--- src/rtl/push_conditioner.sv ---
// Conditions four raw push buttons: two-flop synchroniser, counter debounce,
// one-cycle PRESS/RELEASE pulses, a clean LEVEL and optional auto-repeat.
module push_conditioner #(
   parameter logic [19:0] DEBOUNCE_CYCLES = 20'd500000,
   parameter logic [24:0] REPEAT_DELAY    = 25'd20000000,
   parameter logic [24:0] REPEAT_PERIOD   = 25'd5000000
) (
   input  logic       CLK,
   input  logic       RSTn,
   input  logic [3:0] PUSH,
   input  logic [3:0] REPEAT_EN,
   output logic [3:0] PRESS,
   output logic [3:0] RELEASE,
   output logic [3:0] LEVEL
);

   typedef enum logic [1:0] {
      RP_IDLE   = 2'd0,
      RP_DELAY  = 2'd1,
      RP_REPEAT = 2'd2
   } rp_state_t;

   genvar gi;
   generate
      for (gi = 0; gi < 4; gi++) begin : g_btn
         logic        sync1_q;
         logic        sync2_q;
         logic        level_q;
         logic        level_d;
         logic        press_q;
         logic        press_d;
         logic        release_q;
         logic        release_d;
         logic [19:0] db_cnt_q;
         logic [19:0] db_cnt_d;
         logic [24:0] rp_cnt_q;
         logic [24:0] rp_cnt_d;
         rp_state_t   rp_state_q;
         rp_state_t   rp_state_d;
         logic        db_rise;
         logic        db_fall;
         logic        rep_pulse;

         // Debounce: the stable state flips only after a full run of disagreeing samples.
         always_comb begin
            level_d  = level_q;
            db_cnt_d = db_cnt_q + 20'd1;
            db_rise  = 1'b0;
            db_fall  = 1'b0;
            if (sync2_q == level_q) begin
               db_cnt_d = '0;
            end else if (db_cnt_q == DEBOUNCE_CYCLES - 20'd1) begin
               level_d  = sync2_q;
               db_cnt_d = '0;
               db_rise  = sync2_q;
               db_fall  = ~sync2_q;
            end
         end

         always_comb begin
            rp_state_d = rp_state_q;
            rp_cnt_d   = rp_cnt_q;
            rep_pulse  = 1'b0;
            case (rp_state_q)
               RP_IDLE: begin
                  if (db_rise && REPEAT_EN[gi]) begin
                     rp_state_d = RP_DELAY;
                     rp_cnt_d   = '0;
                  end
               end
               RP_DELAY: begin
                  if (db_fall || !REPEAT_EN[gi]) begin
                     rp_state_d = RP_IDLE;
                     rp_cnt_d   = '0;
                  end else if (rp_cnt_q == REPEAT_DELAY - 25'd1) begin
                     rep_pulse  = 1'b1;
                     rp_cnt_d   = '0;
                     rp_state_d = RP_REPEAT;
                  end else begin
                     rp_cnt_d = rp_cnt_q + 25'd1;
                  end
               end
               RP_REPEAT: begin
                  if (db_fall || !REPEAT_EN[gi]) begin
                     rp_state_d = RP_IDLE;
                     rp_cnt_d   = '0;
                  end else if (rp_cnt_q == REPEAT_PERIOD - 25'd1) begin
                     rep_pulse = 1'b1;
                     rp_cnt_d  = '0;
                  end else begin
                     rp_cnt_d = rp_cnt_q + 25'd1;
                  end
               end
               default: begin
                  rp_state_d = RP_IDLE;
                  rp_cnt_d   = '0;
               end
            endcase
         end

         // A release edge always forces IDLE first, so a repeat pulse never joins it.
         assign press_d   = db_rise | rep_pulse;
         assign release_d = db_fall;

         always_ff @(posedge CLK) begin
            if (!RSTn) begin
               sync1_q    <= 1'b0;
               sync2_q    <= 1'b0;
               level_q    <= 1'b0;
               press_q    <= 1'b0;
               release_q  <= 1'b0;
               db_cnt_q   <= '0;
               rp_cnt_q   <= '0;
               rp_state_q <= RP_IDLE;
            end else begin
               sync1_q    <= PUSH[gi];
               sync2_q    <= sync1_q;
               level_q    <= level_d;
               press_q    <= press_d;
               release_q  <= release_d;
               db_cnt_q   <= db_cnt_d;
               rp_cnt_q   <= rp_cnt_d;
               rp_state_q <= rp_state_d;
            end
         end

         assign PRESS[gi]   = press_q;
         assign RELEASE[gi] = release_q;
         assign LEVEL[gi]   = level_q;

         a_no_press_and_release : assert property (@(posedge CLK) !(press_q && release_q));
      end
   endgenerate

endmodule

--- config.mk ---
export PLATFORM = ihp-sg13g2
export DESIGN_NAME = push_conditioner
export DESIGN_NICKNAME = d
export VERILOG_FILES = /design/src/rtl/push_conditioner.sv
export SDC_FILE = /design/constraint.sdc
export NUM_CORES = 1
export LEC_CHECK = 0
export BUFFER_PORTS_ARGS = -buffer_cell sg13g2_buf_2
export CORE_AREA = 22 22 214 217
export CTS_BUF_LIST = sg13g2_buf_16
export DETAILED_ROUTE_END_ITERATION = 10
export DIE_AREA = 0 0 236 239
export PLACE_DENSITY_LB_ADDON = 0.3
export RECOVER_POWER = 100
export SLEW_MARGIN = 30
export SYNTH_ARGS = -nofsm -noshare
export SYNTH_HDL_FRONTEND = slang
export SYNTH_SLANG_ARGS = --single-unit
--- constraint.sdc ---
create_clock -name CLK -period 4 [get_ports CLK]
set_clock_uncertainty 0.1 [all_clocks]
set_input_delay 0.2 -clock CLK [delete_from_list [all_inputs] [get_ports CLK]]
set_output_delay 0.2 -clock CLK [all_outputs]
set_load 0.005 [all_outputs]
== Word-level counts from Yosys, hierarchy flattened ==
Cells that the tools add are included.

* $add $sub $neg: 8
* Eq/ne operators: 36
* Mux-type cells: 80
* Bitwise gates (word level): 13
* Reduce and logical (&&, ||, !) cells: 28

{| class="wikitable"
|+ Operators by type and width
! operator !! count
|-
| 25-bit 2-to-1 mux || 20
|-
| 25-bit one-hot mux with 3 select lines || 4
|-
| 25-bit by 1-bit adder with 25-bit output, second input constant || 4
|-
| 25-bit by 23-bit == test with 1-bit output, second input constant || 4
|-
| 25-bit == test, second input constant || 4
|-
| 20-bit by 1-bit adder with 20-bit output, second input constant || 4
|-
| 20-bit by 19-bit == test with 1-bit output, second input constant || 4
|-
| 1-bit 2-to-1 mux || 32
|-
| 2-bit 2-to-1 mux || 16
|-
| 2-bit one-hot mux with 3 select lines || 4
|-
| 2-bit != test, second input constant || 8
|-
| 3-bit != test, second input constant || 4
|-
| 3-bit AND reduction || 4
|-
| 3-bit OR reduction || 4
|-
| 1-bit inverter || 9
|-
| 2-bit by 1-bit == test with 1-bit output, second input constant || 4
|-
| 2-bit == test, second input constant || 4
|-
| 2-bit zero test || 4
|-
| 1-bit one-hot mux with 2 select lines || 4
|-
| 2-bit AND reduction || 4
|-
| 1-bit == test || 4
|-
| 1-bit logical AND || 4
|-
| 1-bit zero test || 4
|-
| 1-bit logical OR || 4
|-
| 1-bit OR || 4
|}

* Register bits: 208
* Input bits: 10
* Output and inout bits: 12

== Depth between registers and ports, before layout ==
Gate-level depths: netlist of the first run.

* Word-level depth: 7
* Gate-level depth with buffers: 11

== Worst setup path after synthesis of the first run ==
Ideal clock, no wire load.

* Path kind: register to register
* Start: register g_btn[2].db_cnt_q[1]
* End: register g_btn[2].rp_cnt_q[24]
* Arrival: 1.454 ns
* Required time: 3.770 ns
* Path slack: 2.317 ns
* Stages on the path, launching flop included: 9
* Buffers on the path: 1
* Clock period less this slack: 1.683 ns
* Cell sequence: dfrbpq_1 -> and4_1 -> buf_8 -> and4_1 -> nand4_1 -> and2_1 -> nor4_1 -> mux2_1 -> nor3_1

* Word-level cells in the longest chain between the ends: 6
* Elaborated cells on any way between the ends: 11
* Those cells by class: eq/ne (2); mux (7); reduce/logical (2)

{| class="wikitable"
|+ RTL lines
! element !! RTL line !! text
|-
| from (decl) || 34 || <nowiki>logic [19:0] db_cnt_q;</nowiki>
|-
| from (signal assigned) || 121 || <nowiki>db_cnt_q <= db_cnt_d;</nowiki>
|-
| 20-bit by 19-bit == test with 1-bit output * || 52 || <nowiki>end else if (db_cnt_q == DEBOUNCE_CYCLES - 20'd1) begin</nowiki>
|-
| 1-bit 2-to-1 mux || 52 ||
|-
| 1-bit 2-to-1 mux || 50 || <nowiki>if (sync2_q == level_q) begin</nowiki>
|-
| 1-bit logical OR || 72, 84 ||
|-
| 25-bit 2-to-1 mux (on tied branches) || 84, 72 ||
|-
| 25-bit one-hot mux with 3 select lines || 64 || <nowiki>case (rp_state_q)</nowiki>
|-
| to (signal assigned) || 122 || <nowiki>rp_cnt_q <= rp_cnt_d;</nowiki>
|-
| to (decl) || 36 || <nowiki>logic [24:0] rp_cnt_q;</nowiki>
|}

Every way passes the cells marked *; elsewhere a longest branch is shown, timed or not.
A chain may end at the register's enable or synchronous reset.

== Final worst setup path of the first run ==
* Start: register g_btn[0].db_cnt_q[0]
* End: register g_btn[0].rp_cnt_q[5]

* Word-level cells in the longest chain between the ends: 6
* Elaborated cells on any way between the ends: 11
* Those cells by class: eq/ne (2); mux (7); reduce/logical (2)

{| class="wikitable"
|+ RTL lines
! element !! RTL line
|-
| from (decl) || 34
|-
| from (signal assigned) || 121
|-
| 20-bit by 19-bit == test with 1-bit output * || 52
|-
| 1-bit 2-to-1 mux || 52
|-
| 1-bit 2-to-1 mux || 50
|-
| 1-bit logical OR || 72, 84
|-
| 25-bit 2-to-1 mux (on tied branches) || 84, 72
|-
| 25-bit one-hot mux with 3 select lines || 64
|-
| to (signal assigned) || 122
|-
| to (decl) || 36
|}

Marks and branches as above.

==> reports/qor.yml, run 1 <==
drtIter0Drc: 371
rr_worst_depth: 8
viasPerCell: 5.69
design.core.area_um2: 36900
finalCritPeriodShare: 0.561
drc: 0
drt_pass1_iterations: 5
path_cells: "nand4_1 -> nor2_1 -> nand4_1 -> o21ai_1 -> a21oi_1 -> o21ai_1 -> buf_1 -> nor2_1"
grt_use_metal2: 0.181
fin_setup_tns_ns: 0
worstReg2RegStart: "g_btn[0].db_cnt_q[0]$_SDFF_PP0_"
path_max_fanout: 6
grt.metal4_usage: 0.000615
rows: 51
relSlewSlack: 0.837
netlist_top_cells_area: "dfrbpq_1, nor2_1, xnor2_1"
path_class: "reg2reg"
drive_gt1_frac: 0.0314
nWellTaps: 0
wl_per_cell_um: 20.1
timing.final.ws_setup_ns: 1.76
reg2reg_to: "g_btn[0].rp_cnt_q[5]$_SDFFE_PN0P_"
dieArea_um2: 56400
min-delay-start: "PUSH[0]"
dpl.hpwl_um: 22200
cpMaxStageDelayCell: "o21ai_1"
holdPathStages: 2
finalHoldViolations: 0
rsz0062_at_grt: "no"
power_density_nw_per_um2: 203
required_ns: 4.02
netlist_area_um2: 20400
gp_congestion: 0.461
setup_violations: 0
globalRoute.busiestLayer: "Metal2"
syn_to_final_growth_pct: 12.8
drv_slew: 0
outcome: "finished clean"
die_y_um: 239
synth_common_cells: "dfrbpq_1, nor2_1, xnor2_1"
fin_crit_ns: 2.24
grt_usage: 0.0707
holdPathEnd: "g_btn[0].sync1_q$_SDFF_PN0_"
path_delay_family: "simple AND/OR/NAND/NOR gates"
drv_fanout: 0
start_kind: "flop"
cp_data_arrival_time_ns: 2.27
cts_tree: "built"
initial_core_util: 0.552
placed_cells: 1428
wl_metal2_um: 16400
ant_nets: 0
grt_use_metal3: 0.108
yosysMostFrequentCell: "dfrbpq_1"
pin_count: 22
antenna_cells: 0
numClockSinks: 208
ys.flop_type: "dfrbpq_1"
yosys_warnings: 1
dr_wl_metal4_um: 611
ctsResizeCount: 0
stdcell_area_um2: 23000
netlist_instances: 1256
cts.htree.levels: 2
timing.critical_path.buf_inv: 1
avgSynthCellArea_um2: 16.2
yosysTopAreaCellShare: 0.500
io_buffers: 21
tightest_slew_ns: 0.408
grt_max_degree: 9
grt_pass1_wl_um: 49800
place_area_um2: 21500
min_path_type: "in2reg"
yosys.area.top_type: "dfrbpq_1"
grt_pass1_vias: 8336
antenna_found_initial: 0
power_switching_uw: 639
max_stage_delay_ns: 0.34
vias: 8326
r2r_setup_slack_ns: 1.76
wl_um: 29500
cts_made_buffers: 31
p_int_mw: 4.03
gr-total-overflow: 0
nNetsFinal: 1473
clockPowerShare: 0.382
stdcell_count: 1463
cap_violations: 0
clockBufferDepth: 3
cts.clk_slew.worst_paths_ns: 0.02
cts_root_buf: "buf_16"
seq_power_share: 0.605
combPwrFrac: 0.013
fmax_ghz: 0.446
switching_share: 0.137
ys_seq_area_frac: 0.500
yosysUniqueCellTypes: 36
wl_metal3_um: 12400
ir_drop_uv: 2110
dp_slack_ns: 1.82
p_leak_nw: 964
die_w_um: 236
clock_latency_ns: 0.25
critPathCaptureType: "flop"
ys_ff_latch: 208
## per-layer routing
layer / vias up / part of all wire
Metal5: - / 0
Metal4: 0 / 0.021
Metal3: 125 / 0.42
Metal2: 3635 / 0.56
Metal1: 4566 / -
## how the worst max path moves through the flow
stage | end | slack, ns | depth (start not counted) | startpoint
2_1_floorplan | g_btn[2].rp_cnt_q[24]$_SDFFE_PN0P_ | 2.32 | 8 | g_btn[2].db_cnt_q[1]$_SDFF_PP0_
3_3_place_gp | g_btn[0].rp_cnt_q[1]$_SDFFE_PN0P_ | 1.95 | 8 | g_btn[0].db_cnt_q[0]$_SDFF_PP0_
3_5_place_dp | g_btn[0].rp_cnt_q[5]$_SDFFE_PN0P_ | 1.82 | 8 | g_btn[0].db_cnt_q[0]$_SDFF_PP0_
4_1_cts | g_btn[0].rp_cnt_q[5]$_SDFFE_PN0P_ | 1.77 | 8 | g_btn[0].db_cnt_q[0]$_SDFF_PP0_
5_1_grt | g_btn[0].rp_cnt_q[5]$_SDFFE_PN0P_ | 1.49 | 8 | g_btn[0].db_cnt_q[0]$_SDFF_PP0_
6_report | g_btn[0].rp_cnt_q[5]$_SDFFE_PN0P_ | 1.76 | 8 | g_btn[0].db_cnt_q[0]$_SDFF_PP0_
## cell type report
class,count,area (um^2)
sequential,208,10200
tie,208,1510
inverter,48,261
multi-input combinational,908,9070
clock buffer,33,1500
timing repair buffer,58,454
fill,1927,13900
## power groups by stage
stage          sequential, mW  combinational (mW)  clock (mW)
2_1_floorplan            2.85              0.0433           0
3_3_place_gp             2.85              0.0562           0
3_5_place_dp             2.85              0.0566           0
4_1_cts                  2.83              0.0582        1.82
5_1_grt                  2.82              0.0713        1.89
6_report                 2.83              0.0608        1.79
## stage by stage
step           hold slack (ns)  utilization  power [mW]
2_1_floorplan            0.149            -        2.89
3_3_place_gp             0.157        0.583        2.90
3_5_place_dp             0.155        0.583        2.91
4_1_cts                 0.0101        0.624        4.70
5_1_grt                0.00791        0.622        4.79
6_report                0.0319        0.622        4.67
## layout by cell type, fill, tap and decap left out, types with 48 or more instances in the layout
cell type,synthesis,layout
dfrbpq_1,208,208
tiehi,1,208
nor2_1,206,207
nand2_1,79,80
xnor2_1,80,80
xor2_1,73,73
nand3_1,67,67
nand4_1,53,53
o21ai_1,53,53
inv_1,48,48
buf_1,59,48
## logic make-up (layout without fill, tap and decap cells)
logic type | Yosys count | after routing | synth area share
XOR/XNOR | 153 | 153 | 0.109
AND/OR/NAND/NOR | 647 | 647 | 0.286
multiplexers | 3 | 3 | 0.00267
flip-flops | 208 | 208 | 0.500
AO/OA/AOI/OAI | 105 | 105 | 0.0497
buffers and inverters | 139 | 139 | 0.0515
other | 1 | 208 | 0.000356
## flip-flops by register name, summed over array words and instances (netlist names)
register,flops
g_btn.press_q,4
g_btn.release_q,4
g_btn.rp_state_q,8
g_btn.db_cnt_q,80
g_btn.sync1_q,4
g_btn.level_q,4
g_btn.sync2_q,4
g_btn.rp_cnt_q,100
## timing repair
item	CTS	global route
hold endpoints to repair	2	0
setup buffers	0	0
hold buffers	2	0
setup endpoints to repair	0	0
Power figures use the tool's default switching activity.
==> inputs of run 2 (changes only) <==
clock period = 2 ns   (was 4 ns; I/O delays follow)
==> run 2 against run 1 <==
Non-clock buffer count increased by 22; register-to-register slack got worse by 1.6 ns; routed wire length rose by 1.0%; critical path depth shrank 1; maximum frequency increased by 23%; clock power up 99%; combinational power up 110%; core utilization rose by 0.66 points; cell count rose by 1.5%; sequential cell count is the same; sequential power up 100%; global-route usage down 0.11 points; critical path type unchanged.
==> reports/qor.yml, run 2 (synthesized netlist as in run 1, its figures left out) <==
cpMaxStageDelayCell: "o21ai_1"
wl_per_cell_um: 20.1  # -0.45%
rows: 51  # unchanged
largest_reg_flops: 100  # unchanged
p_leak_nw: 961  # -0.35%
grt_usage: 0.0696  # -0.00114
finalHoldViolations: 0  # unchanged
syn_to_final_growth_pct: 14.0
drc: 0  # unchanged
cts.htree.levels: 2  # unchanged
die_w_um: 236  # unchanged
drive_gt1_frac: 0.0337  # +0.00223
vias: 8465  # +1.7%
drtIter0Drc: 385  # +3.8%
highest_layer: "Metal4"
die_y_um: 239  # unchanged
dieArea_um2: 56400  # unchanged
cts_made_buffers: 31  # unchanged
antenna_cells: 0  # unchanged
finalCritPeriodShare: 0.913  # +0.352
drt_pass1_iterations: 4  # -1
drv_fanout: 0  # unchanged
cp_data_arrival_time_ns: 1.83  # -0.44 ns
viasPerCell: 5.70  # +0.16%
grt_pass1_vias: 8348  # +0.14%
rsz0062_at_grt: "no"
top_regs: "g_btn.rp_cnt_q: 100 flops, g_btn.db_cnt_q: 80 flops, g_btn.rp_state_q: 8 flops"
rr_worst_depth: 7  # -1
path_max_fanout: 6  # unchanged
power_density_nw_per_um2: 403  # +98%
min_path_type: "in2reg"
nNetsFinal: 1495  # +1.5%
cts_tree: "built"
ant_nets: 0  # unchanged
clockBufferDepth: 3  # unchanged
fin_crit_ns: 1.83  # -0.419 ns
relSlewSlack: 0.826  # -0.0112
dr_wl_metal4_um: 726  # +19%
tightest_slew_ns: 0.436  # +0.0281 ns
fin_setup_tns_ns: 0  # unchanged
gr-total-overflow: 0  # unchanged
wl_um: 29800  # +1.0%
path_cells: "nand4_1 -> nor4_2 -> nand4_1 -> o21ai_1 -> a21oi_1 -> o21ai_1 -> nor2_1"
path_delay_family: "compound AO/OA/AOI/OAI gates"
drv_slew: 0  # unchanged
design.core.area_um2: 36900  # unchanged
required_ns: 2.01  # -2.01 ns
ir_drop_uv: 6720  # +220%
cap_violations: 0  # unchanged
outcome: "finished clean"
gp_congestion: 0.460  # -0.20%
clock_latency_ns: 0.25  # about the same
cts_root_buf: "buf_16"
antenna_found_initial: 0  # unchanged
layout_common_cells: "dfrbpq_1, tiehi, nor2_1, nand2_1, xnor2_1"
num-fill-cells: 1880  # -2.4%
grt_pass1_wl_um: 49100  # -1.3%
wl_metal2_um: 17000  # +3.4%
nWellTaps: 0  # unchanged
finalPower_mw: 9.35  # +100%
critPathCaptureType: "flop"
io_buffers: 21  # unchanged
wl_metal3_um: 12100  # -3.0%
dpl.hpwl_um: 22600  # +1.9%
numClockSinks: 208  # unchanged
path_class: "reg2reg"
max_stage_delay_ns: 0.37  # +0.03 ns
holdPathStages: 4  # +2
pin_count: 22  # unchanged
top_register: "g_btn.rp_cnt_q"
setup_violations: 0  # unchanged
timing.critical_path.buf_inv: 0  # -1
cts.clk_slew.worst_paths_ns: 0.02  # about the same
initial_core_util: 0.552  # unchanged
fmax_ghz: 0.548  # +23%
cp.depth: 7  # -1
start_kind: "flop"
grt_max_degree: 9  # unchanged
-- run 2: what timing repair did --
item,CTS,global route
hold buffers,8,0
endpoints found under the hold margin,8,0
setup buffers,0,3
resized for setup,0,1
endpoints found under the setup margin,0,12
-- run 2: cell type report --
class,instances,area (um^2),area share
clock buffer,33,1500,0.0645
inverter,48,261,0.0113
multi-input combinational,908,9100,0.392
sequential,208,10200,0.439
tie,208,1510,0.0650
timing repair buffer,80,670,0.0288
-- run 2: worst paths after layout --
| check | from | to | slack (ns) |
|---|---|---|---|
| setup / recovery | g_btn[0].db_cnt_q[16]$_SDFF_PP0_ | g_btn[0].rp_cnt_q[13]$_SDFFE_PN0P_ | 0.17 |
| hold / removal | REPEAT_EN[2] | g_btn[2].press_q$_SDFF_PN0_ | 0.06 |
| setup reg to reg | g_btn[0].db_cnt_q[16]$_SDFF_PP0_ | g_btn[0].rp_cnt_q[13]$_SDFFE_PN0P_ | 0.17 |
| hold reg to reg | g_btn[0].sync1_q$_SDFF_PN0_ | g_btn[0].sync2_q$_SDFF_PN0_ | 0.17 |
-- run 2: metal layers --
metal	GRT usage	vias up
Metal1	-	4615
Metal2	0.185	3682
Metal3	0.102	168
Metal4	0	0
Metal5	0	-
-- run 2: worst min-delay path: stages --
cell	delay (ns)
buf_2	0.08
o21ai_1	0.06
nand2b_1	0.07
a21oi_1	0.06
-- run 2: stage by stage --
| stage | hold WS, ns | setup WS (ns) | instances | util | area (um^2) |
|---|---|---|---|---|---|
| floorplan | 0.0905 | 0.317 | 1463 | - | 21900 |
| global placement | 0.160 | 0.213 | 1441 | 0.586 | 21600 |
| detailed placement | 0.159 | 0.137 | 1441 | 0.586 | 21600 |
| CTS | 0.0348 | 0.116 | 1482 | 0.630 | 23300 |
| global route | 0.0460 | 0.0225 | 1485 | 0.629 | 23200 |
| finish | 0.0604 | 0.175 | 1485 | 0.629 | 23200 |
-- run 2: power by group --
| part | switching, mW | internal, mW |
|---|---|---|
| sequential | 0.00485 | 5.65 |
| clock | 1.18 | 2.40 |
| combinational | 0.0990 | 0.0290 |
| total | 1.28 | 8.07 |
==> inputs of run 3 (changes only) <==
ABC_AREA = 1   (was unset)
CORE_AREA = 22 22 208 211   (was 22 22 214 217)
DIE_AREA = 0 0 230 233   (was 0 0 236 239)
==> run 3 against run 2 <==
The flow now finishes with violations (negative setup slack); sequential cell count unchanged; critical path type unchanged; cell area increased by 0.76%; clock power about the same; global-route usage increased by 0.33 points; cell count increased by 12%; largest cell class unchanged; critical endpoint is now g_btn[0].db_cnt_q[5]$_SDFF_PP0_; combinational power about the same; critical path depth increased by 16; area after synthesis decreased by 6.3%; highest routed layer unchanged; worst hold slack got worse by 0.010 ns.
==> reports/qor.yml, run 3 <==
outcome: "finished with violations"
violations: "negative setup slack"
fin_setup_tns_ns: -0.0377  # -0.0377 ns
finalCritPeriodShare: 1.02  # +0.106
ant_nets: 0  # unchanged
dieArea_um2: 53600  # -5.0%
wl_per_cell_um: 18.6  # -7.3%
grt_max_degree: 9  # unchanged
final_util: 0.680  # +0.0511
io_buffers: 21  # unchanged
relSlewSlack: 0.892  # +0.0657
drt_pass1_iterations: 4  # unchanged
highest_layer: "Metal4"
yosys.area.top_type: "dfrbpq_1"
wl_metal3_um: 12600  # +4.5%
die_y_um: 233  # -2.5%
num-fill-cells: 1643  # -13%
min_path_type: "in2reg"
wl_um: 31100  # +4.3%
combPwrFrac: 0.014  # about the same
nNetsFinal: 1680  # +12%
p_leak_nw: 803  # -16%
start_kind: "flop"
path_class: "reg2reg"
gp_congestion: 0.465  # +0.96%
top_regs: "g_btn.rp_cnt_q: 100 flops, g_btn.db_cnt_q: 80 flops, g_btn.rp_state_q: 8 flops"
largest_reg_flops: 100  # unchanged
synth_common_cells: "nor2_1, dfrbpq_1, inv_1"
yosysMostFrequentCell: "nor2_1"
holdPathStages: 4  # unchanged
power_density_nw_per_um2: 401  # -0.48%
netlist_top_cells_area: "dfrbpq_1, nor2_1, nor3_1"
tightest_slew_ns: 0.271  # -0.165 ns
clockPowerShare: 0.384  # +0.002
cts.htree.levels: 2  # unchanged
grt_pass1_vias: 8515  # +2.0%
drc: 0  # unchanged
layout_common_cells: "nor2_1, tiehi, dfrbpq_1, inv_1, buf_1"
ys_ff_latch: 208  # unchanged
cts_root_buf: "buf_16"
vias: 9088  # +7.4%
place_area_um2: 20800  # -3.8%
initial_core_util: 0.555  # +0.00329
ys.flop_type: "dfrbpq_1"
path_max_fanout: 3  # -3
cap_violations: 0  # unchanged
cts_tree: "built"
wl_metal2_um: 17400  # +2.5%
drtIter0Drc: 498  # +29%
rr_worst_depth: 23  # +16
power_switching_mw: 1.30  # +1.9%
p_int_mw: 8.08  # about the same
netlist_area_um2: 19100  # -6.3%
top_register: "g_btn.rp_cnt_q"
cts.clk_slew.worst_paths_ns: 0.02  # about the same
cp_data_arrival_time_ns: 2.05  # +0.22 ns
min-delay-start: "REPEAT_EN[2]"
drv_slew: 0  # unchanged
yosysUniqueCellTypes: 29  # -19%
critPathCaptureType: "flop"
drive_gt1_frac: 0.0874  # +0.0538
fin_crit_ns: 2.04  # +0.212 ns
clock_latency_ns: 0.25  # about the same
avgSynthCellArea_um2: 14.8  # -8.6%
die_w_um: 230  # -2.5%
design.core.area_um2: 34400  # -6.8%
dpl.hpwl_um: 22000  # -2.5%
rsz0062_at_grt: "yes"
stdcell_area_um2: 23400  # +0.76%
fmax_ghz: 0.491  # -10%
timing.final.ws_setup_ns: -0.0377  # -0.212 ns
drv_fanout: 0  # unchanged
viasPerCell: 5.44  # -4.5%
ys_seq_area_frac: 0.534  # +0.0334
antenna_cells: 0  # unchanged
numClockSinks: 208  # unchanged
yosys_warnings: 1  # unchanged
ir_drop_uv: 5510  # -18%
stdcell_count: 1670  # +12%
gr-total-overflow: 0  # unchanged
grt_pass1_wl_um: 48800  # -0.72%
seq_power_share: 0.602  # -0.002
r2r_setup_slack_ns: -0.04  # -0.21 ns
netlist_instances: 1288  # +2.5%
worstReg2RegStart: "g_btn[0].db_cnt_q[0]$_SDFF_PP0_"
clockBufferDepth: 3  # unchanged
finalPower_mw: 9.38  # +0.28%
switching_share: 0.139  # +0.00222
cts_made_buffers: 31  # unchanged
holdPathEnd: "g_btn[2].rp_state_q[0]$_SDFFE_PN0P_"
syn_to_final_growth_pct: 22.6
placed_cells: 1514  # +5.1%
antenna_found_initial: 0  # unchanged
grt_usage: 0.0729  # +0.00329
layout_commonest_cell: "nor2_1"
nWellTaps: 0  # unchanged
reg2reg_to: "g_btn[0].db_cnt_q[5]$_SDFF_PP0_"
rows: 49  # -3.9%
pin_count: 22  # unchanged
finalHoldViolations: 0  # unchanged
setup_violations: 1  # +1
yosysTopAreaCellShare: 0.534  # +0.0334
dr_wl_metal4_um: 1040  # +43%
required_ns: 2.01  # about the same
run 3: worst max-delay path by stage:
| stage | from | endpoint | slack, ns |
|---|---|---|---|
| after floorplan | g_btn[1].db_cnt_q[0]$_SDFF_PP0_ | g_btn[1].db_cnt_q[19]$_SDFF_PP0_ | 0.30 |
| after global placement | g_btn[2].db_cnt_q[0]$_SDFF_PP0_ | g_btn[2].db_cnt_q[19]$_SDFF_PP0_ | 0.09 |
| after detailed placement | g_btn[2].db_cnt_q[0]$_SDFF_PP0_ | g_btn[2].db_cnt_q[19]$_SDFF_PP0_ | 0.007 |
| after CTS | g_btn[2].db_cnt_q[0]$_SDFF_PP0_ | g_btn[2].db_cnt_q[19]$_SDFF_PP0_ | 0.04 |
| after global routing | g_btn[0].db_cnt_q[0]$_SDFF_PP0_ | g_btn[0].db_cnt_q[5]$_SDFF_PP0_ | -0.19 |
| final | g_btn[0].db_cnt_q[0]$_SDFF_PP0_ | g_btn[0].db_cnt_q[5]$_SDFF_PP0_ | -0.04 |
run 3: cells by family (layout without fill, tap and decap cells):
| group | after synthesis | after routing | synth area share |
|---|---|---|---|
| AO/OA/AOI/OAI | 99 | 99 | 0.0482 |
| XOR/XNOR | 14 | 14 | 0.0106 |
| buffers and inverters | 217 | 392 | 0.0659 |
| flip-flops | 208 | 208 | 0.534 |
| other | 1 | 208 | 0.000380 |
| AND/OR/NAND/NOR | 749 | 749 | 0.341 |
run 3: timing repair:
action,4_1_cts,5_1_grt
hold endpoints to repair,6,0
pin swaps,1,37
hold buffers,6,0
setup buffers,1,116
endpoints found under the setup margin,1,78
gates resized for setup,0,44
run 3: per-stage QoR:
| step | setup WS, ns | hold slack, ns |
|---|---|---|
| after global placement | 0.0875 | 0.144 |
| after CTS | 0.0378 | 0.0231 |
| after floorplan | 0.303 | 0.0831 |
| after global routing | -0.188 | 0.0398 |
| after detailed placement | 0.00719 | 0.150 |
| final | -0.0377 | 0.0503 |
run 3: metal layers:
layer   up-vias  GRT usage
Metal2     3921      0.187
Metal3      231      0.111
Metal4        0   0.000326
Metal1     4936          -
Metal5        -          0
run 3: worst max-delay path: stages, from the launching register on:
cell and delay (ns):
dfrbpq_2 0.19, nand2_2 0.06, nor2b_2 0.08, nand2_2 0.09
nor2_2 0.10, buf_1 0.09, buf_1 0.08, buf_1 0.08
buf_1 0.07, buf_1 0.06, buf_1 0.07, buf_1 0.06
buf_1 0.06, buf_1 0.06, buf_1 0.07, buf_1 0.06
buf_1 0.06, buf_1 0.06, buf_1 0.07, buf_1 0.08
buf_1 0.07, buf_1 0.07, nor2_1 0.03, nor3_1 0.09
run 3: layout make-up:
class	instances	area [um^2]	share of cell area
tie cells	208	1510	0.0645
inverters	179	987	0.0422
repair buffers	180	1420	0.0605
clock buffers	33	1500	0.0640
flip-flops and latches	208	10200	0.436
multi-input cells	862	7790	0.333
run 3: power by group through the flow:
| stage | logic (mW) | registers, mW | clock network, mW |
|---|---|---|---|
| after detailed placement | 0.113 | 5.70 | 0 |
| final | 0.131 | 5.65 | 3.60 |
| after floorplan | 0.0798 | 5.69 | 0 |
| after global routing | 0.151 | 5.65 | 3.79 |
| after CTS | 0.121 | 5.65 | 3.64 |
| after global placement | 0.113 | 5.69 | 0 |
